--- src/rtl/sem_arb_pkg.sv ---
// Shared types and constants for the semaphore access arbiter.
package sem_arb_pkg;

    // Semaphore bits live at addresses 1..SEM_ARRAY_SIZE; address 0 is never valid.
    localparam int SEM_ARRAY_SIZE = 15;
    localparam int ADDR_W         = 4;

    typedef enum logic [1:0] {
        OP_READ    = 2'b00,
        OP_WRITE   = 2'b01,
        OP_RELEASE = 2'b10,
        OP_RSVD    = 2'b11
    } op_e;

    typedef enum logic [1:0] {
        IDLE  = 2'b00,
        ISSUE = 2'b01,
        WAIT  = 2'b10,
        DONE  = 2'b11
    } state_e;

    function automatic logic addr_ok(input int unsigned addr);
        return (addr != 0) && (addr <= SEM_ARRAY_SIZE);
    endfunction

endpackage

--- src/rtl/rr_arbiter.sv ---
// Combinational round-robin picker: the first requester strictly after ptr_i wins,
// wrapping around, so ptr_i itself has the lowest priority.
module rr_arbiter #(
    parameter int N     = 4,
    parameter int IDX_W = (N > 1) ? $clog2(N) : 1
) (
    input  logic [N-1:0]     req_i,
    input  logic [IDX_W-1:0] ptr_i,
    output logic [N-1:0]     grant_o,
    output logic [IDX_W-1:0] grant_idx_o,
    output logic             any_grant_o
);

    logic [IDX_W-1:0] cand;

    // Scan candidates in priority order starting one past the pointer.
    always_comb begin
        grant_o     = '0;
        grant_idx_o = '0;
        any_grant_o = 1'b0;
        cand        = '0;
        for (int off = 1; off <= N; off++) begin
            cand = IDX_W'((int'(ptr_i) + off) % N);
            if (!any_grant_o && req_i[cand]) begin
                grant_o[cand] = 1'b1;
                grant_idx_o   = cand;
                any_grant_o   = 1'b1;
            end
        end
    end

endmodule

--- src/rtl/semaphore_access_arbiter.sv ---
// Round-robin arbiter between NUM_CORES cores and one semaphore array.
// One array operation is in flight at a time; every output is registered.
// Optional WAIT-state timeout: define SEM_ARB_TIMEOUT_EN.
//
// state | meaning
// IDLE  | pick a requester, latch its op/addr/wdata, raise strobes for ISSUE
// ISSUE | strobes high for this single cycle; bad address/op skips to DONE
// WAIT  | wait for the matching RDY (or timeout when enabled)
// DONE  | one-cycle ack + status, advance the round-robin pointer
module semaphore_access_arbiter #(
    parameter int NUM_CORES      = 4,
    parameter int ADDR_W         = sem_arb_pkg::ADDR_W,
    parameter int TIMEOUT_CYCLES = 255
) (
    input  logic                          clk,
    input  logic                          rst_n,
    input  logic [NUM_CORES-1:0]          req_valid,
    input  logic [2*NUM_CORES-1:0]        req_op,
    input  logic [ADDR_W*NUM_CORES-1:0]   req_addr,
    input  logic [NUM_CORES-1:0]          req_wdata,
    output logic [NUM_CORES-1:0]          req_ack,
    output logic                          req_ok,
    output logic [ADDR_W-1:0]             WR_Addr,
    output logic                          WR,
    output logic                          WR_EN,
    input  logic                          WR_RDY,
    output logic [ADDR_W-1:0]             RD_Addr,
    output logic                          RD,
    output logic                          RD_EN,
    output logic                          RD_Release,
    input  logic                          RD_RDY
);

    import sem_arb_pkg::*;

    localparam int IDX_W = (NUM_CORES > 1) ? $clog2(NUM_CORES) : 1;

    state_e                 state_q, state_d;
    logic [NUM_CORES-1:0]   gnt_q, gnt_d;
    logic [IDX_W-1:0]       gidx_q, gidx_d;
    op_e                    op_q, op_d;
    logic [ADDR_W-1:0]      addr_q, addr_d;
    logic                   wdata_q, wdata_d;
    logic                   vld_q, vld_d;
    logic [IDX_W-1:0]       ptr_q, ptr_d;
    logic [NUM_CORES-1:0]   clr_q, clr_d;
    logic [NUM_CORES-1:0]   ack_q, ack_d;
    logic                   ok_q, ok_d;
    logic [ADDR_W-1:0]      wr_addr_q, wr_addr_d;
    logic                   wr_q, wr_d;
    logic                   wr_en_q, wr_en_d;
    logic [ADDR_W-1:0]      rd_addr_q, rd_addr_d;
    logic                   rd_q, rd_d;
    logic                   rd_en_q, rd_en_d;
    logic                   rel_q, rel_d;

    logic [NUM_CORES-1:0]   arb_gnt;
    logic [IDX_W-1:0]       arb_idx;
    logic                   arb_any;
    logic [1:0]             sel_op;
    logic [ADDR_W-1:0]      sel_addr;
    logic                   sel_wdata;
    logic                   sel_vld;
    logic                   rdy;
    logic                   to_hit;

    // The core acked last cycle is masked for one IDLE cycle so a held request
    // is not mistaken for a fresh one.
    rr_arbiter #(
        .N     (NUM_CORES),
        .IDX_W (IDX_W)
    ) u_rr (
        .req_i       (req_valid & ~clr_q),
        .ptr_i       (ptr_q),
        .grant_o     (arb_gnt),
        .grant_idx_o (arb_idx),
        .any_grant_o (arb_any)
    );

    // Mux the granted core's request fields.
    always_comb begin
        sel_op    = '0;
        sel_addr  = '0;
        sel_wdata = 1'b0;
        for (int i = 0; i < NUM_CORES; i++) begin
            if (arb_gnt[i]) begin
                sel_op    = req_op[2*i +: 2];
                sel_addr  = req_addr[ADDR_W*i +: ADDR_W];
                sel_wdata = req_wdata[i];
            end
        end
    end

    assign sel_vld = addr_ok(32'(sel_addr)) && (op_e'(sel_op) != OP_RSVD);
    assign rdy     = (op_q == OP_WRITE) ? WR_RDY : RD_RDY;

`ifdef SEM_ARB_TIMEOUT_EN
    localparam int CNT_W = ($clog2(TIMEOUT_CYCLES + 1) > 8) ? $clog2(TIMEOUT_CYCLES + 1) : 8;
    localparam logic [CNT_W-1:0] TO_LAST = CNT_W'(TIMEOUT_CYCLES - 1);

    logic [CNT_W-1:0] to_cnt_q, to_cnt_d;

    // WAIT-cycle counter, cleared whenever a new operation is accepted.
    always_comb begin
        to_cnt_d = to_cnt_q;
        if (state_q == IDLE && arb_any) begin
            to_cnt_d = '0;
        end else if (state_q == WAIT) begin
            to_cnt_d = to_cnt_q + CNT_W'(1);
        end
    end

    // Timeout counter register.
    always_ff @(posedge clk or negedge rst_n) begin
        if (!rst_n) begin
            to_cnt_q <= '0;
        end else begin
            to_cnt_q <= to_cnt_d;
        end
    end

    assign to_hit = (to_cnt_q == TO_LAST);
`else
    localparam int unused_timeout_cycles = TIMEOUT_CYCLES;
    assign to_hit = 1'b0;
`endif

    // Next-state and next-output logic; strobes and ack are computed one cycle
    // early so that the registered outputs line up with ISSUE and DONE.
    always_comb begin
        state_d   = state_q;
        gnt_d     = gnt_q;
        gidx_d    = gidx_q;
        op_d      = op_q;
        addr_d    = addr_q;
        wdata_d   = wdata_q;
        vld_d     = vld_q;
        ptr_d     = ptr_q;
        clr_d     = '0;
        ack_d     = '0;
        ok_d      = 1'b0;
        wr_addr_d = '0;
        wr_d      = 1'b0;
        wr_en_d   = 1'b0;
        rd_addr_d = '0;
        rd_d      = 1'b0;
        rd_en_d   = 1'b0;
        rel_d     = 1'b0;
        unique case (state_q)
            IDLE: begin
                if (arb_any) begin
                    state_d = ISSUE;
                    gnt_d   = arb_gnt;
                    gidx_d  = arb_idx;
                    op_d    = op_e'(sel_op);
                    addr_d  = sel_addr;
                    wdata_d = sel_wdata;
                    vld_d   = sel_vld;
                    if (sel_vld) begin
                        case (op_e'(sel_op))
                            OP_WRITE: begin
                                wr_en_d   = 1'b1;
                                wr_d      = sel_wdata;
                                wr_addr_d = sel_addr;
                            end
                            OP_READ: begin
                                rd_en_d   = 1'b1;
                                rd_d      = 1'b1;
                                rd_addr_d = sel_addr;
                            end
                            OP_RELEASE: begin
                                rd_en_d   = 1'b1;
                                rel_d     = 1'b1;
                                rd_addr_d = sel_addr;
                            end
                            default: ;
                        endcase
                    end
                end
            end
            ISSUE: begin
                if (!vld_q) begin
                    state_d = DONE;
                    ack_d   = gnt_q;
                    ok_d    = 1'b0;
                end else begin
                    state_d = WAIT;
                end
            end
            WAIT: begin
                if (rdy) begin
                    state_d = DONE;
                    ack_d   = gnt_q;
                    ok_d    = 1'b1;
                end else if (to_hit) begin
                    state_d = DONE;
                    ack_d   = gnt_q;
                    ok_d    = 1'b0;
                end
            end
            DONE: begin
                state_d = IDLE;
                ptr_d   = gidx_q;
                clr_d   = gnt_q;
            end
            default: state_d = IDLE;
        endcase
    end

    // State, latched request and registered outputs.
    always_ff @(posedge clk or negedge rst_n) begin
        if (!rst_n) begin
            state_q   <= IDLE;
            gnt_q     <= '0;
            gidx_q    <= '0;
            op_q      <= OP_READ;
            addr_q    <= '0;
            wdata_q   <= 1'b0;
            vld_q     <= 1'b0;
            ptr_q     <= IDX_W'(NUM_CORES - 1);
            clr_q     <= '0;
            ack_q     <= '0;
            ok_q      <= 1'b0;
            wr_addr_q <= '0;
            wr_q      <= 1'b0;
            wr_en_q   <= 1'b0;
            rd_addr_q <= '0;
            rd_q      <= 1'b0;
            rd_en_q   <= 1'b0;
            rel_q     <= 1'b0;
        end else begin
            state_q   <= state_d;
            gnt_q     <= gnt_d;
            gidx_q    <= gidx_d;
            op_q      <= op_d;
            addr_q    <= addr_d;
            wdata_q   <= wdata_d;
            vld_q     <= vld_d;
            ptr_q     <= ptr_d;
            clr_q     <= clr_d;
            ack_q     <= ack_d;
            ok_q      <= ok_d;
            wr_addr_q <= wr_addr_d;
            wr_q      <= wr_d;
            wr_en_q   <= wr_en_d;
            rd_addr_q <= rd_addr_d;
            rd_q      <= rd_d;
            rd_en_q   <= rd_en_d;
            rel_q     <= rel_d;
        end
    end

    assign req_ack    = ack_q;
    assign req_ok     = ok_q;
    assign WR_Addr    = wr_addr_q;
    assign WR         = wr_q;
    assign WR_EN      = wr_en_q;
    assign RD_Addr    = rd_addr_q;
    assign RD         = rd_q;
    assign RD_EN      = rd_en_q;
    assign RD_Release = rel_q;

endmodule

--- config.mk ---
export PLATFORM = ihp-sg13g2
export DESIGN_NAME = semaphore_access_arbiter
export DESIGN_NICKNAME = d
export VERILOG_FILES = /design/src/rtl/sem_arb_pkg.sv /design/src/rtl/rr_arbiter.sv /design/src/rtl/semaphore_access_arbiter.sv
export SDC_FILE = /design/constraint.sdc
export NUM_CORES = 1
export LEC_CHECK = 0
export BUFFER_PORTS_ARGS = -buffer_cell sg13g2_buf_2
export CAP_MARGIN = 20
export CORE_MARGIN = 25
export CORE_UTILIZATION = 57
export CTS_BUF_LIST = sg13g2_buf_4
export DETAILED_ROUTE_END_ITERATION = 10
export PLACE_DENSITY = 0.9
export SYNTH_ARGS = -nofsm -noshare
export SYNTH_HDL_FRONTEND = slang
export SYNTH_SLANG_ARGS = --single-unit
--- constraint.sdc ---
create_clock -name clk -period 2.8 [get_ports clk]
set_clock_uncertainty 0.15 [all_clocks]
set_input_delay 0.14 -clock clk [delete_from_list [all_inputs] [get_ports clk]]
set_output_delay 0.14 -clock clk [all_outputs]
set_load 0.02 [all_outputs]
==> results of run 1 <==
[flip-flops by register name, indices dropped and copies added (netlist names)]
| signal | flops |
|---|---|
| RD | 1 |
| RD_Addr | 4 |
| RD_EN | 1 |
| RD_Release | 1 |
| WR | 1 |
| WR_Addr | 4 |
| WR_EN | 1 |
| clr_q | 4 |
| gidx_q | 2 |
| gnt_q | 4 |
| op_q | 2 |
| ptr_q | 2 |
| req_ack | 4 |
| req_ok | 1 |
| state_q | 2 |
| vld_q | 1 |
[kinds of logic after synthesis]
| kind of cell | share of synthesized area [%] |
|---|---|
| xor gates and xnor gates | 0.497 |
| and+or+nand+nor | 22.9 |
| AOI/OAI and AO/OA | 10.6 |
| DFF | 58.7 |
| muxes | 3.73 |
| buffers and inverters | 3.54 |
[power groups by stage]
| stage | combinational, mW | clock, mW | sequential (mW) |
|---|---|---|---|
| after floorplan | 0.314 | 0 | 0.991 |
| after global placement | 0.459 | 0 | 0.964 |
| after detailed placement | 0.479 | 0 | 0.972 |
| after CTS | 0.484 | 0.248 | 0.964 |
| after global routing | 0.535 | 0.270 | 0.975 |
| final | 0.485 | 0.244 | 0.964 |
[layer usage]
layer | track usage (%) | vias to the layer above | wire length (µm)
Metal5 | 0 | - | 0
Metal1 | - | 708 | -
Metal2 | 16.8 | 668 | 3560
Metal3 | 9.13 | 65 | 2700
Metal4 | 0.582 | 0 | 441
[metrics by stage]
stage	setup slack [ns]	cells	utilization, %
floorplan	1.40	158	-
global placement	1.16	212	70.1
detailed placement	1.03	212	70.1
CTS	0.971	227	73.7
global route	0.803	227	73.7
finish	0.914	227	73.7
[cell type report]
type | count | area share (%)
clock buffers | 9 | 3.67
clock inverters | 5 | 0.764
inverters | 7 | 1.12
multi-input cells | 110 | 31.0
flip-flops and latches | 35 | 48.1
repair buffers | 61 | 15.4
[worst max-delay path, cell delays in order (launching register included)]
cell and delay, ns:
sg13g2_dfrbpq_1 0.24, sg13g2_inv_2 0.09, sg13g2_o21ai_1 0.10, sg13g2_a221oi_1 0.49, sg13g2_a22oi_1 0.18, sg13g2_nand3_1 0.11, sg13g2_nand3b_1 0.26, sg13g2_nor3_2 0.13
[repair_timing]
item,4_1_cts,5_1_grt
gates resized for setup,0,0
hold buffers,1,0
hold endpoints to repair,4,0
setup buffers,0,0
[worst max path at each step]
stage               depth (start not counted)            startpoint            to  slack (ns)
floorplan                                   8  ptr_q[1]$_DFFE_PN1P_  WR$_DFF_PN0_        1.40
global placement                            7  ptr_q[0]$_DFFE_PN1P_  WR$_DFF_PN0_        1.16
finish                                      7  ptr_q[1]$_DFFE_PN1P_  WR$_DFF_PN0_        0.91
CTS                                         7  ptr_q[1]$_DFFE_PN1P_  WR$_DFF_PN0_        0.97
detailed placement                          7  ptr_q[0]$_DFFE_PN1P_  WR$_DFF_PN0_        1.03
global route                                7    clr_q[2]$_DFF_PN0_  WR$_DFF_PN0_        0.80
[layout by cell type, fill, tap and decap left out]
| cell | netlist | routed |
|---|---|---|
| sg13g2_nor3_1 | 3 | 3 |
| sg13g2_buf_4 | 2 | 9 |
| sg13g2_buf_2 | 3 | 53 |
| sg13g2_buf_1 | 1 | 7 |
| sg13g2_nand3b_1 | 3 | 3 |
| sg13g2_nand2b_1 | 4 | 4 |
| sg13g2_and4_1 | 1 | 1 |
| sg13g2_a221oi_1 | 4 | 4 |
| sg13g2_inv_2 | 1 | 1 |
| sg13g2_dfrbpq_1 | 35 | 35 |
| sg13g2_a21oi_1 | 2 | 2 |
| sg13g2_nand3_1 | 11 | 11 |
| sg13g2_a21o_1 | 1 | 1 |
| sg13g2_or2_1 | 3 | 3 |
| sg13g2_o21ai_1 | 10 | 10 |
| sg13g2_nor2b_1 | 1 | 1 |
| sg13g2_and2_1 | 17 | 17 |
| sg13g2_nand2b_2 | 4 | 4 |
| sg13g2_xor2_1 | 1 | 1 |
| sg13g2_nand2_1 | 13 | 13 |
| sg13g2_nor3_2 | 1 | 1 |
| sg13g2_nor2_1 | 13 | 13 |
| sg13g2_inv_1 | 6 | 11 |
| sg13g2_dlygate4sd3_1 | 0 | 1 |
| sg13g2_mux2_1 | 6 | 6 |
| sg13g2_a22oi_1 | 12 | 12 |
==> results.yml, run 1 <==
logic_synthesis:
  synth.top_cell.area_share_pct: 58.7
  synth-seq-cells: 35
  post-synth-top-area-cell: "sg13g2_dfrbpq_1"
  netlist_top_cells_area: "sg13g2_dfrbpq_1 59%, sg13g2_and2_1 5.3%, sg13g2_a22oi_1 4.5%, sg13g2_mux2_1 3.7%, sg13g2_nand3_1 3.4%"
  sequential_cell_area_fraction_in_the_yosys_report_pct: 58.7
  synth.cell_area_um2: 2920
  syn_area_per_cell_um2: 18.5
  postSynthNetCount: 194
  yosys.cell_count.top_type: "sg13g2_dfrbpq_1"
  yosysWarnings: 1
  synth.cells.most_frequent: "35 x sg13g2_dfrbpq_1, 17 x sg13g2_and2_1, 13 x sg13g2_nand2_1, 13 x sg13g2_nor2_1, 12 x sg13g2_a22oi_1"
  synth_ff_type: "sg13g2_dfrbpq_1"
  netlist-cell-type-count: 25
  netlist_instances: 158
worst_hold_path:
  min_path_cells: 3
  whs_endpoint: "WR$_DFF_PN0_"
  hold_path_startpoint: "req_wdata[1]"
  worstHoldPathType: "in2reg"
run:
  cap_violations: 0
global_route:
  global_route.usage.total_pct: 6.37
  antenna_found_initial: 0
  grt_pass1_wl_mm: 9.93
  first_global_vias: 1429
  largest_net_degree_at_the_start_of_global_routing: 9
  grt_overflow: 0
routing:
  detail_route.wl_per_cell_um: 29.5
  drcViolationCount: 0
  drt-initial-drc-count: 143
  viasPerCell: 6.35
  route.final.wire_length_mm: 6.69
  drt.antenna.violating_nets: 0
  routed-via-count: 1441
  drt_first_pass_iters: 4
cells_and_area:
  area_delta_synth_final_pct: 22.0
  layout-drive-gt1-share_pct: 30.0
  antenna_cells: 0
  seq_area_um2: 1710
  multiInputGateArea_um2: 1100
  post-route-cell-area_um2: 3560
  n_fill_cell: 210
  fin_nets: 260
power_and_ir_drop:
  pwr-share-seq_pct: 56.9
  power_report.internal_total_mw: 1.23
  p_sw_share_pct: 27.4
  power.density_nw_per_um2: 475
  power.static_leakage_nw: 103
  power_frac_clock_pct: 14.4
  p_comb_share_pct: 28.7
  p_switching_mw: 0.464
  p_total_mw: 1.69
  vdd.ir_drop.worst_uv: 6200
critical_path:
  timing.rr.start: "ptr_q[1]$_DFFE_PN1P_"
  critPathMaxFanout: 8
  r2r_end: "WR$_DFF_PN0_"
  worst_ep_required_time_ns: 2.73
  critPathCaptureType: "flip-flop"
  reg2reg_depth: 7
  reg2reg_setup_slack_ns: 0.91
  worst-setup-path-type: "reg2reg"
  timing.critical_path.from_type: "flip-flop"
  cp.arrival_ns: 1.82
floorplan:
  floorplan.io_pins: 54
  die_height_um: 122
  taps: 0
  design.core.area_um2: 4830
  placementRows: 18
  floorplan.die_area_um2: 14800
  floorplan.die.width_um: 122
  start_util_pct: 60.4
timing:
  setup_tns_ns: 0
  timing.final.crit_share_pct: 67.3
  fin_crit_ns: 1.89
  setup_repair_after_global_routing_missed_its_margin: "false"
  timing.final.setup_violations: 0
  relSlewSlack_pct: 75.3
  pin_slew_with_the_least_headroom_to_its_limit_ns: 0.621
  highest_clock_rate_ghz: 0.530
  timing_max_transition_violations_final: 0
  fin_hold_ws_ns: 0.0454
  drv_fanout: 0
  hold_violations_final: 0
placed_design:
  place.detailed.hpwl_mm: 5.31
  port-buffer-count: 53
  placed_cell_area_um2: 3390
  gp_congestion: 0.594
clocking:
  cts_tree: "built"
  cts_made_buffers: 9
  clock-sinks: 35
  clk_root_buffer_cell: "sg13g2_buf_4"
  clock_path_buffers: 2
  worstSkewPairLatency_ns: 0.22
  ctsHtreeMaxLevel: 3
  clk_transition_reported_paths_ns: 0.04
run_status:
  status: "finished clean"
(Power assumes the default switching activity.)
==> run 2: changes to the inputs <==
- ABC_AREA: unset -> 1
- CORE_UTILIZATION: 57 -> 56
- PLACE_DENSITY: 0.9 -> 0.84
- clock period: 2.8 -> 1.96 ns (I/O delays scaled with it)
==> run 2 against run 1 <==
Clock-buffer cell count unchanged. Routed wire length increased by 26%. Fmax up 1.4%. Synthesized cell count is 81% higher. Via count is 43% higher. Critical path depth increased by 8. Die area grew 20%. Flip-flop and latch count stayed put. Sequential share of layout area decreased by 11 points. Worst setup slack got worse by 0.81 ns. Non-clock buffer count increased by 14. Register-to-register slack worse by 0.81 ns. Critical path type unchanged. Critical endpoint is now RD_Addr[3]$_DFF_PN0_.
==> results.yml, run 2 <==
run_status:
  status: "finished clean"
critical_path:
  critPathMaxFanout: 8
  critPathCaptureType: "flip-flop"
  reg2reg_setup_slack_ns: 0.10
  r2r_end: "RD_Addr[3]$_DFF_PN0_"
  cp.arrival_ns: 1.81
  reg2reg_depth: 15
  worst-setup-path-type: "reg2reg"
  timing.critical_path.from_type: "flip-flop"
  timing.rr.start: "ptr_q[0]$_DFFE_PN1P_"
  worst_ep_required_time_ns: 1.91
timing:
  pin_slew_with_the_least_headroom_to_its_limit_ns: 0.263
  highest_clock_rate_ghz: 0.538
  timing_max_transition_violations_final: 0
  timing.final.setup_violations: 0
  drv_fanout: 0
  final.setup.worst_slack_ns: 0.101
  hold_violations_final: 0
  timing.final.crit_share_pct: 94.9
  fin_crit_ns: 1.86
  relSlewSlack_pct: 89.5
global_route:
  grt_busiest_layer: "Metal2"
  gr-usage-metal4_pct: 0
  grt_util_metal2_pct: 15.3
  grt_overflow: 0
  antenna_found_initial: 0
  global_route.usage.total_pct: 6.37
  use_metal3_pct: 10.7
  first_global_vias: 2024
  largest_net_degree_at_the_start_of_global_routing: 9
  grt_pass1_wl_mm: 12.7
clocking:
  worstSkewPairLatency_ns: 0.22
  clock_path_buffers: 2
  ctsHtreeMaxLevel: 3
  cts_tree: "built"
  clk_root_buffer_cell: "sg13g2_buf_4"
  cts_made_buffers: 9
  clock-sinks: 35
  clk_transition_reported_paths_ns: 0.04
worst_hold_path:
  min_path_cells: 4
  worstHoldPathType: "in2reg"
  hold_path_startpoint: "RD_RDY"
  whs_endpoint: "req_ok$_DFF_PN0_"
cells_and_area:
  seq_area_um2: 1720
  finalNonFillerCells: 370
  mostFrequentLayoutCell: "sg13g2_nand2_1"
  layout.cells.most_common_list: "64 x sg13g2_nand2_1, 57 x sg13g2_buf_2, 40 x sg13g2_nor2_1"
  area_delta_synth_final_pct: 19.1
  multiInputGateArea_um2: 1890
  fin_nets: 403
  n_fill_cell: 348
  antenna_cells: 0
  layout-drive-gt1-share_pct: 32.4
logic_synthesis:
  synth_ff_type: "sg13g2_dfrbpq_1"
  syn_area_per_cell_um2: 13.6
  netlist_instances: 286
  synth-seq-cells: 35
  netlist-cell-type-count: 29
  synth.cells.most_frequent: "65 x sg13g2_nand2_1, 46 x sg13g2_nor2_1, 35 x sg13g2_dfrbpq_1"
  netlist_top_cells_area: "sg13g2_dfrbpq_1 44%, sg13g2_nand2_1 12%, sg13g2_nor2_1 8.6%, sg13g2_nand2_2 6.7%, sg13g2_inv_1 3.5%"
  sequential_cell_area_fraction_in_the_yosys_report_pct: 44.1
  synth.top_cell.area_share_pct: 44.1
  yosys.cell_count.top_type: "sg13g2_nand2_1"
  postSynthNetCount: 322
  yosysWarnings: 1
  post-synth-top-area-cell: "sg13g2_dfrbpq_1"
  synth.cell_area_um2: 3880
floorplan:
  design.core.area_um2: 6550
  floorplan.die_area_um2: 17800
  die_height_um: 133
  floorplan.die.width_um: 133
  placementRows: 21
  start_util_pct: 59.3
  floorplan.io_pins: 54
  taps: 0
routing:
  detail_route.wl_per_cell_um: 22.7
  drt.antenna.violating_nets: 0
  drt_first_pass_iters: 4
  drcViolationCount: 0
  routed-via-count: 2059
  detailroute.wirelength.metal4_um: 288
  drt-initial-drc-count: 129
  wl_metal3_mm: 3.77
  viasPerCell: 5.56
  drt-metal2-wl_mm: 4.35
  route.final.wire_length_mm: 8.42
run:
  cap_violations: 0
placed_design:
  port-buffer-count: 53
  pre_cts_slack_ns: 0.00366
  gp_congestion: 0.574
  place.detailed.hpwl_mm: 6.67
  post-place-cells: 346
-- run 2: worst max path at each step --
stage / end / start / cells after the start / slack (ns)
final: RD_Addr[3]$_DFF_PN0_ / ptr_q[0]$_DFFE_PN1P_ / 15 / 0.10
after global routing: RD_Addr[2]$_DFF_PN0_ / ptr_q[0]$_DFFE_PN1P_ / 15 / -0.03
after CTS: RD$_DFF_PN0_ / ptr_q[0]$_DFFE_PN1P_ / 14 / 0.03
after detailed placement: WR$_DFF_PN0_ / ptr_q[0]$_DFFE_PN1P_ / 15 / 0.004
after global placement: RD$_DFF_PN0_ / ptr_q[0]$_DFFE_PN1P_ / 14 / 0.07
after floorplan: WR$_DFF_PN0_ / ptr_q[0]$_DFFE_PN1P_ / 13 / 0.29
-- run 2: logic make-up (layout without fill, tap and decap cells) --
| family | count (synthesis) | in the layout | share of synthesized area [%] |
|---|---|---|---|
| AND/OR/NAND/NOR | 190 | 190 | 41.4 |
| buffers and inverters | 36 | 120 | 7.89 |
| flip-flops | 35 | 35 | 44.1 |
| AO/OA/AOI/OAI | 24 | 24 | 6.12 |
| multiplexers | 1 | 1 | 0.467 |
-- run 2: critical path, cell delays in order, from the launching register on --
cell and delay, ns:
sg13g2_dfrbpq_2 0.22, sg13g2_inv_8 0.04, sg13g2_buf_2 0.08, sg13g2_nand3_1 0.11, sg13g2_nand3_1 0.08, sg13g2_nand2_2 0.12, sg13g2_nand2_2 0.09, sg13g2_nor2_2 0.07
sg13g2_nand2_2 0.05, sg13g2_nor2_2 0.05, sg13g2_nor2_2 0.16, sg13g2_nor2b_2 0.06, sg13g2_nor2_2 0.08, sg13g2_nand3_1 0.17, sg13g2_buf_2 0.14, sg13g2_nor2_1 0.06
-- run 2: layer usage --
metal / part of all wire [%] / vias up
Metal1: - / 1082
Metal3: 45 / 59
Metal4: 3.4 / 4
Metal5: 0.13 / -
Metal2: 52 / 914
-- run 2: cell type report --
cell class	count	area share [%]
multi-input cells	215	40.8
repair buffers	75	14.4
inverters	31	4.27
clock inverters	5	0.588
flip-flops and latches	35	37.1
clock buffers	9	2.82
-- run 2: what timing repair did --
item                       CTS  global route
pin swaps                    0             4
setup buffers                1             8
hold endpoints to repair     3             0
resized for setup            0            11
hold buffers                 1             0
setup endpoints to repair    3            14
-- run 2: stage by stage --
step	instance area (µm²)	hold slack (ns)	util [%]	setup TNS, ns
finish	4630	0.0131	70.6	0
CTS	4530	0.00522	69.2	0
detailed placement	4350	0.123	66.3	0
global placement	4350	0.113	66.3	0
global route	4630	0.0102	70.6	-0.216
floorplan	3880	0.0450	-	0
Power of run 2 is left out: the tool's default activity adds up to more than one toggle a clock period on the data nets, which glitch-free logic cannot reach.
==> run 3: changes to the inputs <==
- CORE_UTILIZATION: 56 -> 51
- PLACE_DENSITY: 0.84 -> 0.81
- clock period: 1.96 -> 1.55 ns (I/O delays scaled with it)
==> run 3 against run 2 <==
The run now ends with setup timing unresolved. Non-clock buffer count increased by 88. Fmax increased by 0.62%. Core utilization is 5.5 points higher. Register-to-register slack lost 0.40 ns. Critical path type unchanged. Critical endpoint is now WR$_DFF_PN0_.
==> results.yml, run 3 (synthesis gave the netlist of run 2 again) <==
floorplan:
  taps: 0
  die_height_um: 137
  floorplan.die.width_um: 137
  start_util_pct: 54.1
  floorplan.die_area_um2: 18800
  floorplan.io_pins: 54
  placementRows: 22
  design.core.area_um2: 7190
critical_path:
  timing.critical_path.from_type: "flip-flop"
  critical-path-max-stage-delay_ns: 0.24
  timing.rr.start: "ptr_q[0]$_DFFE_PN1P_"
  worst_ep_required_time_ns: 1.50
  critPathMaxFanout: 7
  worst-setup-path-type: "reg2reg"
  reg2reg_depth: 16
  reg2reg_setup_slack_ns: -0.30
  r2r_end: "WR$_DFF_PN0_"
  crit_path_cell_trace: "inv_8, nand2_1, nand2_2, nand2_1, nand2_2, nand3_1, buf_4, nand2_2, nand2_2, nand2_2, nand2_1, nand2_1, nor2_2, nand2_2, nor2_2, nor3_2"
  cp.arrival_ns: 1.80
  worst_path_max_delay_cell: "sg13g2_dfrbpq_2"
  critical-path-top-cell-by-count: "sg13g2_nand2_2"
  critPathCaptureType: "flip-flop"
timing:
  pin_slew_with_the_least_headroom_to_its_limit_ns: 0.229
  fin_crit_ns: 1.85
  relSlewSlack_pct: 90.9
  timing.final.setup_violations: 20
  highest_clock_rate_ghz: 0.541
  final.setup.worst_slack_ns: -0.298
  hold_violations_final: 0
  fin_hold_ws_ns: 0.0250
  setup_repair_after_global_routing_missed_its_margin: "true"
  timing.final.crit_share_pct: 119
  drv_fanout: 0
  timing_max_transition_violations_final: 0
worst_hold_path:
  hold_path_startpoint: "req_wdata[3]"
  whs_endpoint: "WR$_DFF_PN0_"
  min_path_cells: 4
  worstHoldPathType: "in2reg"
global_route:
  largest_net_degree_at_the_start_of_global_routing: 9
  antenna_found_initial: 0
  first_global_vias: 2353
  grt_overflow: 0
  grt_pass1_wl_mm: 14.5
  global_route.usage.total_pct: 6.69
cells_and_area:
  antenna_cells: 0
  layout-drive-gt1-share_pct: 35.0
  mostFrequentLayoutCell: "sg13g2_buf_1"
  area_delta_synth_final_pct: 40.8
  layout.cells.most_common_list: "87 x sg13g2_buf_1, 67 x sg13g2_buf_2, 49 x sg13g2_nand2_1"
  finalNonFillerCells: 460
  fin_nets: 491
clocking:
  clock-sinks: 35
  clock_path_buffers: 2
  ctsHtreeMaxLevel: 3
  clk_root_buffer_cell: "sg13g2_buf_4"
  cts_tree: "built"
  clk_transition_reported_paths_ns: 0.04
  worstSkewPairLatency_ns: 0.22
  cts_made_buffers: 9
placed_design:
  post-place-cells: 391
  gp_congestion: 0.551
  port-buffer-count: 53
  place.detailed.hpwl_mm: 6.80
run:
  cap_violations: 0
run_status:
  status: "finished, violations left"
  failed_checks: "setup timing"
routing:
  drt-initial-drc-count: 174
  route.final.wire_length_mm: 9.89
  drt.antenna.violating_nets: 0
  drcViolationCount: 0
  detail_route.wl_per_cell_um: 21.5
  drt_first_pass_iters: 4
  viasPerCell: 5.30
  routed-via-count: 2440
## run 3: area by class of cell
class | instances | area, µm²
clock buffers | 9 | 131
flip-flops and latches | 35 | 1720
clock inverters | 7 | 38.1
fillers | 325 | 1720
repair buffers | 163 | 1390
inverters | 31 | 198
multi-input cells | 215 | 2000
## run 3: how the worst max path moves through the flow
stage | start | endpoint | slack, ns | cells after the start
floorplan | ptr_q[0]$_DFFE_PN1P_ | WR$_DFF_PN0_ | -0.05 | 15
global placement | ptr_q[0]$_DFFE_PN1P_ | vld_q$_DFFE_PN0P_ | -0.16 | 20
detailed placement | ptr_q[0]$_DFFE_PN1P_ | vld_q$_DFFE_PN0P_ | -0.18 | 20
CTS | ptr_q[0]$_DFFE_PN1P_ | WR$_DFF_PN0_ | -0.15 | 17
global route | ptr_q[0]$_DFFE_PN1P_ | RD$_DFF_PN0_ | -0.41 | 18
finish | ptr_q[0]$_DFFE_PN1P_ | WR$_DFF_PN0_ | -0.30 | 16
## run 3: critical path, delay by kind of cell, from the launching register on
family	cells	cell delay, ns
and+or+nand+nor	14	1.18
DFF	1	0.24
buffers and inverters	2	0.15
## run 3: stage by stage
stage,area (µm²),TNS [ns],worst slack [ns],util [%]
final,5470,-4.02,-0.298,76.1
after floorplan,3910,-0.189,-0.0532,-
after detailed placement,4700,-1.64,-0.181,65.5
after CTS,5290,-1.92,-0.154,73.6
after global placement,4700,-1.13,-0.156,65.5
after global routing,5470,-6.57,-0.415,76.1
## run 3: what timing repair did
action                                  4_1_cts  5_1_grt
resized for setup                            25       17
setup buffers                                34       17
pin swaps                                    15       19
endpoints found under the setup margin       15       22
hold buffers                                  4        0
endpoints found under the hold margin         7        0
## run 3: per-layer routing
| layer | global-route usage (%) | wire length, µm | part of all wire [%] |
|---|---|---|---|
| Metal5 | 0 | 0 | 0 |
| Metal4 | 0.260 | 571 | 5.8 |
| Metal3 | 10.4 | 4030 | 41 |
| Metal2 | 16.8 | 5280 | 53 |
Power of run 3 is left out for the same reason.
